==> src/rtl/fetch_stage_pkg.sv <==
// Shared fetch/decode definitions: FSM encoding, the injected NOP and the opcode classes.
// The long-opcode test is also provided here so that decode can reuse it.
package fetch_stage_pkg;

  typedef enum logic {
    S_OP  = 1'b0,
    S_IMM = 1'b1
  } fetch_state_e;

  localparam logic [7:0] NOP_OPCODE      = 8'h00;
  localparam logic [3:0] LONG_MASK_DFLT  = 4'hC;
  localparam logic [3:0] LONG_MATCH_DFLT = 4'hC;

  // Jump-class upper nibbles, shared with decode and PC control.
  // All of them satisfy the default long test.
  localparam logic [3:0] OPC_JMP  = 4'hC;
  localparam logic [3:0] OPC_JZ   = 4'hD;
  localparam logic [3:0] OPC_JNZ  = 4'hE;
  localparam logic [3:0] OPC_CALL = 4'hF;

  function automatic logic is_long_nib(input logic [3:0] nib,
                                       input logic [3:0] mask,
                                       input logic [3:0] match);
    return (nib & mask) == match;
  endfunction

endpackage

==> src/rtl/fetch_stage_if.sv <==
// Bundle between the fetch stage, the program ROM / PC unit and stage 2.
interface fetch_stage_if #(
  parameter int ADDR_W = 12,
  parameter int DATA_W = 8
);
  logic [ADDR_W-1:0] pc;
  logic [DATA_W-1:0] rom_data;
  logic              stall;
  logic              flush;
  logic              pc_inc;
  logic [DATA_W-1:0] instruction_out;
  logic [DATA_W-1:0] d_bus_imm;
  logic              ir_valid;
  logic              ir_long;
  logic [ADDR_W-1:0] ir_pc;

  modport master (
    output pc, rom_data, stall, flush,
    input  pc_inc, instruction_out, d_bus_imm, ir_valid, ir_long, ir_pc
  );

  modport slave (
    input  pc, rom_data, stall, flush,
    output pc_inc, instruction_out, d_bus_imm, ir_valid, ir_long, ir_pc
  );
endinterface

==> src/rtl/fetch_stage_long_op_detect.sv <==
// Combinational opcode classifier that flags a 2-byte instruction from its upper nibble.
// Decode reuses this classifier.
module long_op_detect
  import fetch_stage_pkg::*;
#(
  parameter logic [3:0] LONG_MASK  = LONG_MASK_DFLT,
  parameter logic [3:0] LONG_MATCH = LONG_MATCH_DFLT
) (
  input  logic [3:0] op_hi,
  output logic       is_long
);

  assign is_long = is_long_nib(op_hi, LONG_MASK, LONG_MATCH);

endmodule

==> src/rtl/fetch_stage.sv <==
// Stage-1 fetch/IR: assembles 1- or 2-byte instructions from the ROM byte stream.
// A flush overrides a stall and discards any pending opcode byte.
module fetch_stage
  import fetch_stage_pkg::*;
#(
  parameter int          ADDR_W     = 12,
  parameter int          DATA_W     = 8,
  parameter logic [3:0]  LONG_MASK  = LONG_MASK_DFLT,
  parameter logic [3:0]  LONG_MATCH = LONG_MATCH_DFLT,
  parameter logic [DATA_W-1:0] NOP_OP = NOP_OPCODE
) (
  input logic          clock,
  input logic          reset,
  fetch_stage_if.slave bus
);

  fetch_state_e      state_p0;
  logic [DATA_W-1:0] pending_op_p0;
  logic [ADDR_W-1:0] pending_pc_p0;
  logic              is_long;

  long_op_detect #(
    .LONG_MASK  (LONG_MASK),
    .LONG_MATCH (LONG_MATCH)
  ) u_long_op_detect (
    .op_hi   (bus.rom_data[DATA_W-1 -: 4]),
    .is_long (is_long)
  );

  // Each state consumes exactly one byte, so the PC only stops on a stall.
  assign bus.pc_inc = !bus.stall | bus.flush;

  // ROM byte -> IR boundary
  always_ff @(posedge clock or posedge reset) begin
    if (reset) begin
      state_p0            <= S_OP;
      bus.instruction_out <= NOP_OP;
      bus.d_bus_imm       <= '0;
      bus.ir_valid        <= 1'b0;
      bus.ir_long         <= 1'b0;
      bus.ir_pc           <= '0;
      pending_op_p0       <= '0;
      pending_pc_p0       <= '0;
    end else if (bus.flush) begin
      state_p0            <= S_OP;
      bus.instruction_out <= NOP_OP;
      bus.ir_valid        <= 1'b0;
      bus.ir_long         <= 1'b0;
    end else if (!bus.stall) begin
      case (state_p0)
        S_OP: begin
          if (is_long) begin
            pending_op_p0 <= bus.rom_data;
            pending_pc_p0 <= bus.pc;
            bus.ir_valid  <= 1'b0;
            state_p0      <= S_IMM;
          end else begin
            bus.instruction_out <= bus.rom_data;
            bus.ir_long         <= 1'b0;
            bus.ir_pc           <= bus.pc;
            bus.ir_valid        <= 1'b1;
          end
        end
        S_IMM: begin
          bus.instruction_out <= pending_op_p0;
          bus.d_bus_imm       <= bus.rom_data;
          bus.ir_long         <= 1'b1;
          bus.ir_pc           <= pending_pc_p0;
          bus.ir_valid        <= 1'b1;
          state_p0            <= S_OP;
        end
        default: state_p0 <= S_OP;
      endcase
    end
  end

endmodule

==> src/flat_wrapper.sv <==
// flat-port wrapper written by rule: the top's interface ports become plain ports
module fetch_stage_flat import fetch_stage_pkg::*;
#(
  parameter int          ADDR_W     = 12,
  parameter int          DATA_W     = 8,
  parameter logic [3:0]  LONG_MASK  = LONG_MASK_DFLT,
  parameter logic [3:0]  LONG_MATCH = LONG_MATCH_DFLT,
  parameter logic [DATA_W-1:0] NOP_OP = NOP_OPCODE
)
  (clock, reset, bus_pc, bus_rom_data, bus_stall, bus_flush, bus_pc_inc, bus_instruction_out, bus_d_bus_imm, bus_ir_valid, bus_ir_long, bus_ir_pc);
  fetch_stage_if #(.ADDR_W(ADDR_W), .DATA_W(DATA_W)) bus_i ();
  input logic clock;
  input logic reset;
  input wire logic [$bits(bus_i.pc)-1:0] bus_pc;
  input wire logic [$bits(bus_i.rom_data)-1:0] bus_rom_data;
  input wire logic [$bits(bus_i.stall)-1:0] bus_stall;
  input wire logic [$bits(bus_i.flush)-1:0] bus_flush;
  output wire logic [$bits(bus_i.pc_inc)-1:0] bus_pc_inc;
  output wire logic [$bits(bus_i.instruction_out)-1:0] bus_instruction_out;
  output wire logic [$bits(bus_i.d_bus_imm)-1:0] bus_d_bus_imm;
  output wire logic [$bits(bus_i.ir_valid)-1:0] bus_ir_valid;
  output wire logic [$bits(bus_i.ir_long)-1:0] bus_ir_long;
  output wire logic [$bits(bus_i.ir_pc)-1:0] bus_ir_pc;
  assign bus_i.pc = bus_pc;
  assign bus_i.rom_data = bus_rom_data;
  assign bus_i.stall = bus_stall;
  assign bus_i.flush = bus_flush;
  assign bus_pc_inc = bus_i.pc_inc;
  assign bus_instruction_out = bus_i.instruction_out;
  assign bus_d_bus_imm = bus_i.d_bus_imm;
  assign bus_ir_valid = bus_i.ir_valid;
  assign bus_ir_long = bus_i.ir_long;
  assign bus_ir_pc = bus_i.ir_pc;
  fetch_stage #(.ADDR_W(ADDR_W), .DATA_W(DATA_W), .LONG_MASK(LONG_MASK), .LONG_MATCH(LONG_MATCH), .NOP_OP(NOP_OP)) u_core (.clock(clock), .reset(reset), .bus(bus_i));
endmodule
==> config.mk <==
export PLATFORM = ihp-sg13g2
export DESIGN_NAME = fetch_stage_flat
export DESIGN_NICKNAME = d
export VERILOG_FILES = /design/src/rtl/fetch_stage_pkg.sv /design/src/rtl/fetch_stage_if.sv /design/src/rtl/fetch_stage_long_op_detect.sv /design/src/rtl/fetch_stage.sv /design/src/flat_wrapper.sv
export SDC_FILE = /design/constraint.sdc
export NUM_CORES = 1
export LEC_CHECK = 0
export BUFFER_PORTS_ARGS = -buffer_cell sg13g2_buf_2
export CAP_MARGIN = 20
export CORE_ASPECT_RATIO = 0.9
export CORE_MARGIN = 20
export CORE_UTILIZATION = 55
export CTS_BUF_LIST = sg13g2_buf_2 sg13g2_buf_4 sg13g2_buf_8
export DETAILED_ROUTE_END_ITERATION = 12
export GPL_TIMING_DRIVEN = 0
export PLACE_DENSITY = 0.88
export SLEW_MARGIN = 10
export SYNTH_ARGS = -nofsm -noshare
export SYNTH_HDL_FRONTEND = slang
export SYNTH_SLANG_ARGS = --single-unit
==> constraint.sdc <==
create_clock -name clock -period 1.9 [get_ports clock]
set_input_delay 0.38 -clock clock [delete_from_list [all_inputs] [get_ports clock]]
set_output_delay 0.38 -clock clock [all_outputs]
set_load 0.05 [all_outputs]
After elaboration in Yosys (flattened, before gate mapping)
Index checks and enable logic that the tools add are counted.
- bits in registers: 51
- bits of input ports: 24
- output and inout bits: 31
- logic and storage cells: 39
- equality and inequality tests: 4
- multiplexer cells: 18
- bitwise operators: 4
- reduce and logical (&&, ||, !) cells: 5
- operators by type and width (operator ; number):
    $mux 8 ; 3
    $pmux 12 s2 ; 1
    $pmux 8 s2 ; 1
    $mux 12 ; 1
    $mux 1 ; 9
    $pmux 1 s2 ; 3
    $reduce_and 3->1 ; 2
    $reduce_and 4->1 ; 1
    $ne 3x3->1 const B ; 1
    $not 1->1 ; 3
    $eq 2x2->1 const B ; 1
    $ne 2x1->1 const B ; 1
    $ne 2x2->1 const B ; 1
    $reduce_and 2->1 ; 1
    $logic_not 1->1 ; 1
    $or 1x1->1 ; 1

Logic depth before layout (Yosys ltp)
Gate-level depths: netlist (run 1).
- depth in word-level cells: 5
- depth in mapped cells: 6

Cells and area by module
From an unflattened synthesis (run 1), not the netlist that was laid out.
- cells, all modules: 160
- area, all modules: 4082.4 sq um
- modules (own cells, without submodules) (module ; instances ; cells an instance ; area an instance (sq um)):
    fetch_stage ; 1 ; 159 ; 4073.3
    long_op_detect ; 1 ; 1 ; 9.1

Least setup slack after synthesis (run 1)
OpenSTA, ideal clock, no wires.
- path type: input -> register
- start: input bus_rom_data[6]
- end: register u_core.pending_pc_p0[11]
- library setup time: 0.122 ns
- arrival: 0.945 ns
- slack: 0.834 ns
- cell stages on the path: 4
- buffers on the path: 1
- cell sequence: nand3b_1 nor3_2 buf_8 mux2_1
- cells in the longest elaborated chain, start to end: 2
- RTL lines (what ; line ; RTL):
    from (decl) ; flat_wrapper.sv:15 ; input wire logic [$bits(bus_i.rom_data)-1:0] bus_rom_data;
    $eq 2x2->1 ; fetch_stage_pkg.sv:24 ; return (nib & mask) == match;
    $reduce_and 4->1 (no source line) ; -- ;
    to (signal assigned) ; fetch_stage.sv:54 ; pending_pc_p0 <= bus.pc;
    to (decl) ; fetch_stage.sv:19 ; logic [ADDR_W-1:0] pending_pc_p0;
Every way passes these cells.
A chain may end at the register's enable or synchronous reset.

Worst setup path in the final report (run 1)
- start: register u_core.state_p0
- end: register u_core.bus.ir_pc[5] (netlist name)
- cells in the longest elaborated chain, start to end: 3
- elaborated cells on any way between the ends: 4
- those cells by class: eq/ne: 1; mux: 1; bitwise: 1; reduce/logical: 1
- RTL lines (what ; line ; RTL):
    from (decl) ; fetch_stage.sv:17 ; fetch_state_e state_p0;
    from (signal assigned) ; fetch_stage.sv:36 ; state_p0 <= S_OP;
    from (signal assigned) ; fetch_stage.sv:45 ; state_p0 <= S_OP;
    from (signal assigned) ; fetch_stage.sv:56 ; state_p0 <= S_IMM;
    $not 1->1 (no source line) ; -- ;
    $ne 2x2->1 (no source line) ; -- ;
    $reduce_and 3->1 (no source line) ; -- ;
Several ways; a longest one is shown, not always the timed one.

==> flow_summary.ini, run 1 <==
[cells_and_area]
syn_to_final_growth_pct = 19.1
drive_gt1_share_pct = 29.7
final_cell_mix = buf_2, mux2_1, dfrbpq_1
fillers = 298
fin_nets = 270
fin_area_um2 = 4850
multi_input_area_um2 = 1370
ff_latch_area_um2 = 2500
n_antenna_cell = 0
utilization_pct = 71.1

[worst_setup_path]
cp.required_ns = 2.02
endpoint_kind = flop
crit_path_start_kind = flop
critical_path_class = flop to flop
critPathArrivalTime_ns = 1.56
crit_fanout = 8

[cts]
cts_hold_buffers = 0
ctsResizeCount = 0
cts_sinks = 51
insertion_delay_ns = 0.23
h-tree-depth = 3
cts_tree = built
clk_path_buf_depth = 2
clk_pin_slew_ns = 0.05
cts_root_buffer = buf_4
cts_setup_buffers = 0
numCtsBuffers = 9

[placed_design]
port-buffer-count = 54
preCtsSetupSlack_ns = 0.274
dp_hpwl_mm = 5.60
gp_congestion = 0.530
place_area_um2 = 4700

[logic_synthesis]
synth-seq-cells = 51
synth_area_um2 = 4080
synth_area_leaders = dfrbpq_1, mux2_1, buf_8
synth_flop_cell = dfrbpq_1
synth-seq-area-share_pct = 61.3
synthCells = 163
syn_area_per_cell_um2 = 25.0
synth_warnings = 1
synth.distinct_cells = 20
yosys.area.top_type = dfrbpq_1
synth.top_cell.area_share_pct = 61.3
synth_nets = 187

[pwr]
intPower_mw = 2.06
p_sw_uw = 563
p_leak_nw = 158
seqPwrFrac_pct = 66.5
cellPowerDensity_nw_per_um2 = 540
swShare_pct = 21.5
clkPwrFrac_pct = 15.6
comb_power_share_pct = 17.8
ir_drop_mv = 6.18

[grt]
grt_pass1_vias = 1584
grt_antenna_before_repair = 0
grt_max_degree = 9
overflow = 0
grt.total_usage_pct = 6.39
grt_first_pass_wirelength_mm = 10.7

[route]
drt-total-wl_mm = 7.06
ant_nets = 0
route.detailed.drc = 0
initialDrtViolationCount = 52
top_layer = Metal4
metal4WireLength_um = 129
routedWlPerCell_um = 28.4
num_vias = 1438
metal3_length_mm = 2.86
vias_per_cell = 5.78
drt-pass1-iter-count = 4
wl_metal2_mm = 4.08

[sta]
maxSlewViolCount = 0
worstMarginPinSlew_ns = 0.262
drv_fanout = 0
clock_skew_ns = 0.00251
worst_hold_slack_ns = 0.303
clock.fmax_mhz = 694
slew_headroom_pct = 89.6
setup_violations = 0
finalHoldViolations = 0
period_needed_ns = 1.44
fin_ws_ns = 0.460
period_share_pct = 75.8
rsz0062_at_grt = false
tns_ns = 0

[die]
start_util_pct = 59.7
die_h_um = 122
die_area_um2 = 15900
io_pins = 55
die_w_um = 131
nWellTaps = 0
fp-row-count = 20
core_um2 = 6820

[worst_hold_path]
min_path_type = flop to flop

[outcome]
status = complete, no violations

[job]
cap_violations = 0
## path summary, 6_finish.rpt
path,end,slack [ns],startpoint,depth (start not counted)
hold / removal,u_core.bus.instruction_out[2],0.30,u_core.bus.instruction_out[2],2
setup / recovery,u_core.bus.ir_pc[5],0.46,u_core.state_p0,8
hold reg to reg,u_core.bus.instruction_out[2],0.30,u_core.bus.instruction_out[2],2
max in group asynchronous,u_core.pending_pc_p0[0],0.97,reset,5
min in group asynchronous,u_core.bus.instruction_out[6],0.60,reset,4
setup reg to reg,u_core.bus.ir_pc[5],0.46,u_core.state_p0,8
## power groups by stage
stage / sequential (mW) / clock (mW) / combinational (mW)
after global placement: 1.76 / 0 / 0.457
after CTS: 1.75 / 0.421 / 0.473
after global routing: 1.76 / 0.460 / 0.496
final: 1.74 / 0.410 / 0.468
after detailed placement: 1.76 / 0 / 0.472
after floorplan: 1.92 / 0 / 0.163
## synth_stat cells, types with 2 or more instances
master,instances
a21o_1,3
buf_2,2
buf_4,2
buf_8,4
dfrbpq_1,51
inv_1,11
mux2_1,56
nand2_1,2
nand2b_1,5
nand3_1,6
nand3b_1,2
o21ai_1,10
or2_1,2
## flip-flops by register name, summed over array words and instances, names as in the netlist
signal,flops
u_core.bus.ir_pc,12
u_core.bus.ir_valid,1
u_core.state_p0,1
u_core.pending_pc_p0,12
u_core.bus.ir_long,1
u_core.bus.instruction_out,8
u_core.bus.d_bus_imm,8
u_core.pending_op_p0,8
## metrics by stage
stage,total power [mW],std cells
after CTS,2.64,249
after global routing,2.72,249
final,2.62,249
after floorplan,2.08,163
after global placement,2.22,217
after detailed placement,2.24,235
## layout make-up
type	instances	share of cell area, %
Multi-Input combinational cell	92	28.2
Clock buffer	9	2.69
Inverter	11	1.23
Timing Repair Buffer	72	12.8
Sequential cell	51	51.5
Clock inverter	5	0.561
Buffer	9	3.07
## metal layers
layer	vias to the layer above	track usage, %
Metal1	774	-
Metal2	645	17.6
Metal3	19	9.25
Metal4	0	0
Metal5	-	0
## worst max-delay path, cell delays in order, from the launching register on
cell      delay, ns
dfrbpq_1       0.19
buf_8          0.08
nand3b_1       0.15
buf_4          0.12
buf_1          0.14
nand2_2        0.11
buf_8          0.09
buf_1          0.22
mux2_1         0.22
## kinds of logic (layout without fill, tap and decap cells)
kind of cell / count (synthesis) / in the layout / share of synthesized area (%)
AO/OA/AOI/OAI: 15 / 15 / 3.65
AND/OR/NAND/NOR: 21 / 21 / 4.99
multiplexers: 56 / 56 / 24.9
flip-flops: 51 / 51 / 61.3
buffers and inverters: 20 / 106 / 5.12
Note: power is estimated with default switching activity, not from simulation.
==> run 2, diff against run 1 <==
Clock period 1.9 ns to 1.4 ns, I/O delays scaled along.
==> run 2 against run 1 <==
Clock power up 35%. Final area rose by 0.11%. Worst setup slack got worse by 0.35 ns. Maximum frequency up 12%. Register-to-register slack worse by 0.35 ns. Critical endpoint unchanged.
==> flow_summary.ini, run 2 (synthesized netlist as in run 1, its figures left out) <==
[cts]
numCtsBuffers = 9
clk_path_buf_depth = 2
clk_pin_slew_ns = 0.05
cts_root_buffer = buf_4
cts_sinks = 51
h-tree-depth = 3
cts_tree = built
insertion_delay_ns = 0.23
cts_setup_buffers = 0

[worst_setup_path]
critical_path_class = flop to flop
endpoint_kind = flop
crit_path_start_kind = flop
crit_fanout = 8
r2r-end = u_core.bus.ir_pc[5]
cp.required_ns = 1.52
critPathArrivalTime_ns = 1.41
reg2reg_from = u_core.state_p0
reg2regPathDepth = 8
r2r_slack_ns = 0.11
crit_start = u_core.state_p0

[sta]
period_needed_ns = 1.29
rsz0062_at_grt = false
worstMarginPinSlew_ns = 0.259
setup_violations = 0
finalHoldViolations = 0
clock_skew_ns = 0.00248
slew_headroom_pct = 89.7
fin_ws_ns = 0.109
drv_fanout = 0
maxSlewViolCount = 0
clock.fmax_mhz = 774
worst_hold_slack_ns = 0.243
period_share_pct = 92.2

[cells_and_area]
fin_area_um2 = 4860
fin_nets = 270
n_antenna_cell = 0
final_common_cell = buf_2
utilization_pct = 71.2
final_cell_mix = buf_2, mux2_1, dfrbpq_1
top_regs = u_core.bus.ir_pc (12), u_core.pending_pc_p0 (12)
fin_cells = 249
drive_gt1_share_pct = 30.9
syn_to_final_growth_pct = 19.2

[die]
start_util_pct = 59.7
nWellTaps = 0
die_h_um = 122
core_um2 = 6820
die_area_um2 = 15900
fp-row-count = 20
die_w_um = 131
io_pins = 55

[pwr]
p_sw_uw = 764
comb_power_share_pct = 17.9
ir_drop_mv = 8.39
clkPwrFrac_pct = 15.6
intPower_mw = 2.79
swShare_pct = 21.5
seqPwrFrac_pct = 66.5
cellPowerDensity_nw_per_um2 = 732
p_leak_nw = 158

[route]
vias_per_cell = 5.78
drt-total-wl_mm = 7.08
metal3_length_mm = 2.87
route.detailed.drc = 0
num_vias = 1439
routedWlPerCell_um = 28.4
ant_nets = 0
wl_metal2_mm = 4.09
initialDrtViolationCount = 51
drt-pass1-iter-count = 4
metal4WireLength_um = 120

[grt]
grt.total_usage_pct = 6.39
grt_antenna_before_repair = 0
grt_first_pass_wirelength_mm = 10.7
grt_pass1_vias = 1584
overflow = 0
grt_max_degree = 9

[outcome]
status = complete, no violations

[placed_design]
dp_hpwl_mm = 5.60
preCtsSetupSlack_ns = -0.126
gp_congestion = 0.530
place_area_um2 = 4700
port-buffer-count = 54
placedCellCount = 235

[worst_hold_path]
min_from = bus_pc[4]
whs_path_depth = 2
min_to = u_core.pending_pc_p0[4]
min_path_type = input pin to flop

[job]
cap_violations = 0
run 2: power by group through the flow:
stage,sequential (mW),clock [mW],combinational (mW)
finish,2.37,0.555,0.635
global route,2.39,0.624,0.674
CTS,2.37,0.571,0.643
detailed placement,2.39,0,0.641
global placement,2.39,0,0.620
floorplan,2.60,0,0.221
run 2: worst max path at each step:
stage                                          to  depth (start not counted)  slack, ns
final                         u_core.bus.ir_pc[5]                          8       0.11
after global routing          u_core.bus.ir_pc[4]                          8       0.03
after CTS                     u_core.bus.ir_pc[5]                          8       0.05
after detailed placement      u_core.bus.ir_pc[5]                          8      -0.13
after global placement    u_core.bus.d_bus_imm[3]                          2      -0.33
after floorplan           u_core.bus.d_bus_imm[0]                          1       0.02
run 2: worst max-delay path: stages, from the launching register on:
cell and delay (ns):
dfrbpq_1 0.19, buf_8 0.08, nand3b_1 0.15, buf_4 0.12, buf_2 0.12, nand2_2 0.09, buf_8 0.09, buf_2 0.15
mux2_1 0.19
run 2: metrics by stage:
| step | setup TNS, ns | power [mW] |
|---|---|---|
| 6_report | 0 | 3.56 |
| 5_1_grt | 0 | 3.69 |
| 4_1_cts | 0 | 3.58 |
| 3_5_place_dp | -0.927 | 3.04 |
| 3_3_place_gp | -16.62 | 3.01 |
| 2_1_floorplan | 0 | 2.82 |
run 2: metal layers:
layer   part of all wire (%)  track usage, %  vias to the layer above
Metal1                     -               -                      773
Metal3                    41            9.25                       20
Metal4                   1.7               0                        0
Metal2                    58            17.6                      646
Metal5                     0               0                        -
run 2: repair_timing:
action / in CTS / in global routing
hold buffers: 0 / 0
pin swaps: 0 / 0
endpoints found under the setup margin: 8 / 13
gates resized for setup: 1 / 2
run 2: area by class of cell:
| cell class | instances | area, um^2 |
|---|---|---|
| Fill cell | 297 | 1960 |
| Buffer | 9 | 149 |
| Clock buffer | 9 | 131 |
| Inverter | 11 | 59.9 |
| Clock inverter | 5 | 27.2 |
| Multi-Input combinational cell | 92 | 1370 |
| Timing Repair Buffer | 72 | 626 |
| Sequential cell | 51 | 2500 |
==> run 3, diff against run 2 <==
--- a/config.mk
+++ b/config.mk
@@ -15,2 +15,3 @@
 export GPL_TIMING_DRIVEN = 0
+export MAX_ROUTING_LAYER = Metal4
 export PLACE_DENSITY = 0.88
--- a/constraint.sdc
+++ b/constraint.sdc
@@ -3,2 +3,2 @@
 set_output_delay 0.28 -clock clock [all_outputs]
-set_load 0.05 [all_outputs]
+set_load 0.1 [all_outputs]
==> run 3 against run 2 <==
Count of clock-buffer cells in the layout did not move. Clock skew fell by 0.00079 ns. Combinational power rose by 40%. Global-route usage rose by 2.6 points. Routed wire length fell by 0.35%. Sequential power barely moved. Critical endpoint unchanged. Clock power barely moved. Sequential cell count did not move. Die area did not move. Critical path type unchanged. Register-to-register slack barely moved. Worst setup slack improved by 0.0045 ns.
==> flow_summary.ini, run 3 (synthesized netlist as in run 1, its figures left out) <==
[grt]
grt_antenna_before_repair = 0
grt_pass1_vias = 1598
grt.total_usage_pct = 8.96
grt_first_pass_wirelength_mm = 10.7
grt_max_degree = 9
overflow = 0

[cts]
clk_path_buf_depth = 2
cts_root_buffer = buf_4
insertion_delay_ns = 0.23
cts_tree = built
clk_pin_slew_ns = 0.05
numCtsBuffers = 9
cts_hold_buffers = 0
h-tree-depth = 3
cts_sinks = 51

[route]
routedWlPerCell_um = 28.3
top_layer = Metal4
initialDrtViolationCount = 59
ant_nets = 0
drt-total-wl_mm = 7.05
drt-pass1-iter-count = 4
vias_per_cell = 5.77
wl_metal2_mm = 4.10
route.detailed.drc = 0
num_vias = 1436
metal3_length_mm = 2.88
metal4WireLength_um = 78

[cells_and_area]
final_common_cell = buf_2
top_regs = u_core.bus.ir_pc (12), u_core.pending_pc_p0 (12)
fin_nets = 270
syn_to_final_growth_pct = 19.2
drive_gt1_share_pct = 30.9
ff_latch_area_um2 = 2500
multi_input_area_um2 = 1370
fillers = 297
n_antenna_cell = 0
utilization_pct = 71.2
fin_cells = 249
final_cell_mix = buf_2, mux2_1, dfrbpq_1
fin_area_um2 = 4860

[pwr]
seqPwrFrac_pct = 62.1
swShare_pct = 26.6
p_leak_nw = 158
p_sw_mw = 1.01
cellPowerDensity_nw_per_um2 = 784
intPower_mw = 2.79
clkPwrFrac_pct = 14.6
ir_drop_mv = 8.73
power_mw = 3.81
comb_power_share_pct = 23.3

[sta]
slew_headroom_pct = 89.6
period_share_pct = 91.9
finalHoldViolations = 0
setup_violations = 0
maxSlewViolCount = 0
rsz0062_at_grt = false
tns_ns = 0
drv_fanout = 0
worstMarginPinSlew_ns = 0.261
worst_hold_slack_ns = 0.243
fin_ws_ns = 0.113
period_needed_ns = 1.29
clock.fmax_mhz = 777
clock_skew_ns = 0.00169

[worst_setup_path]
r2r_slack_ns = 0.11
reg2reg_from = u_core.state_p0
r2r-end = u_core.bus.ir_pc[5]
cp.required_ns = 1.52
endpoint_kind = flop
crit_path_start_kind = flop
crit_fanout = 8
crit_start = u_core.state_p0
endpoint = u_core.bus.ir_pc[5]
critical_path_class = flop to flop
reg2regPathDepth = 8
critPathArrivalTime_ns = 1.40

[die]
die_h_um = 122
die_area_um2 = 15900
fp-row-count = 20
nWellTaps = 0
core_um2 = 6820
io_pins = 55
die_w_um = 131
start_util_pct = 59.7

[outcome]
status = complete, no violations

[placed_design]
gp_congestion = 0.648
place_area_um2 = 4700
dp_hpwl_mm = 5.60
placedCellCount = 235
preCtsSetupSlack_ns = -0.126
port-buffer-count = 54

[worst_hold_path]
min_path_type = input pin to flop

[job]
cap_violations = 0
[run 3: how the worst min path moves through the flow]
stage / startpoint / endpoint / depth (start not counted)
after floorplan: u_core.pending_op_p0[6] / u_core.pending_op_p0[6] / 1
after global placement: u_core.bus.ir_valid / u_core.bus.ir_valid / 2
after detailed placement: u_core.bus.instruction_out[2] / u_core.bus.instruction_out[2] / 2
after CTS: bus_pc[0] / u_core.pending_pc_p0[0] / 2
after global routing: bus_pc[6] / u_core.pending_pc_p0[6] / 2
final: bus_pc[0] / u_core.pending_pc_p0[0] / 2
[run 3: power by group through the flow]
stage          clock network (mW)  logic (mW)  registers (mW)
2_1_floorplan                   0       0.226            2.85
3_3_place_gp                    0       0.872            2.39
3_5_place_dp                    0       0.892            2.39
4_1_cts                     0.571       0.894            2.37
5_1_grt                     0.623       0.926            2.39
6_report                    0.555       0.887            2.37
[run 3: critical path: stages (launching register included)]
cell and delay [ns]:
dfrbpq_1 0.19, buf_8 0.08, nand3b_1 0.15, buf_4 0.12
buf_2 0.11, nand2_2 0.09, buf_8 0.09, buf_2 0.15
mux2_1 0.19
[run 3: layout make-up]
cell class | count | area share, %
clock inverter | 5 | 0.560
inverter | 11 | 1.23
buffer | 9 | 3.06
multi-input combinational | 92 | 28.2
sequential | 51 | 51.4
clock buffer | 9 | 2.69
timing repair buffer | 72 | 12.9
[run 3: metal layers]
metal | GRT usage, % | vias to the layer above
Metal5 | - | -
Metal3 | 9.30 | 17
Metal2 | 17.5 | 643
Metal1 | - | 776
Metal4 | 0 | 0
[run 3: repair_timing]
action	in CTS	in global routing
resized for setup	1	2
endpoints found under the setup margin	8	11
setup buffers	0	0
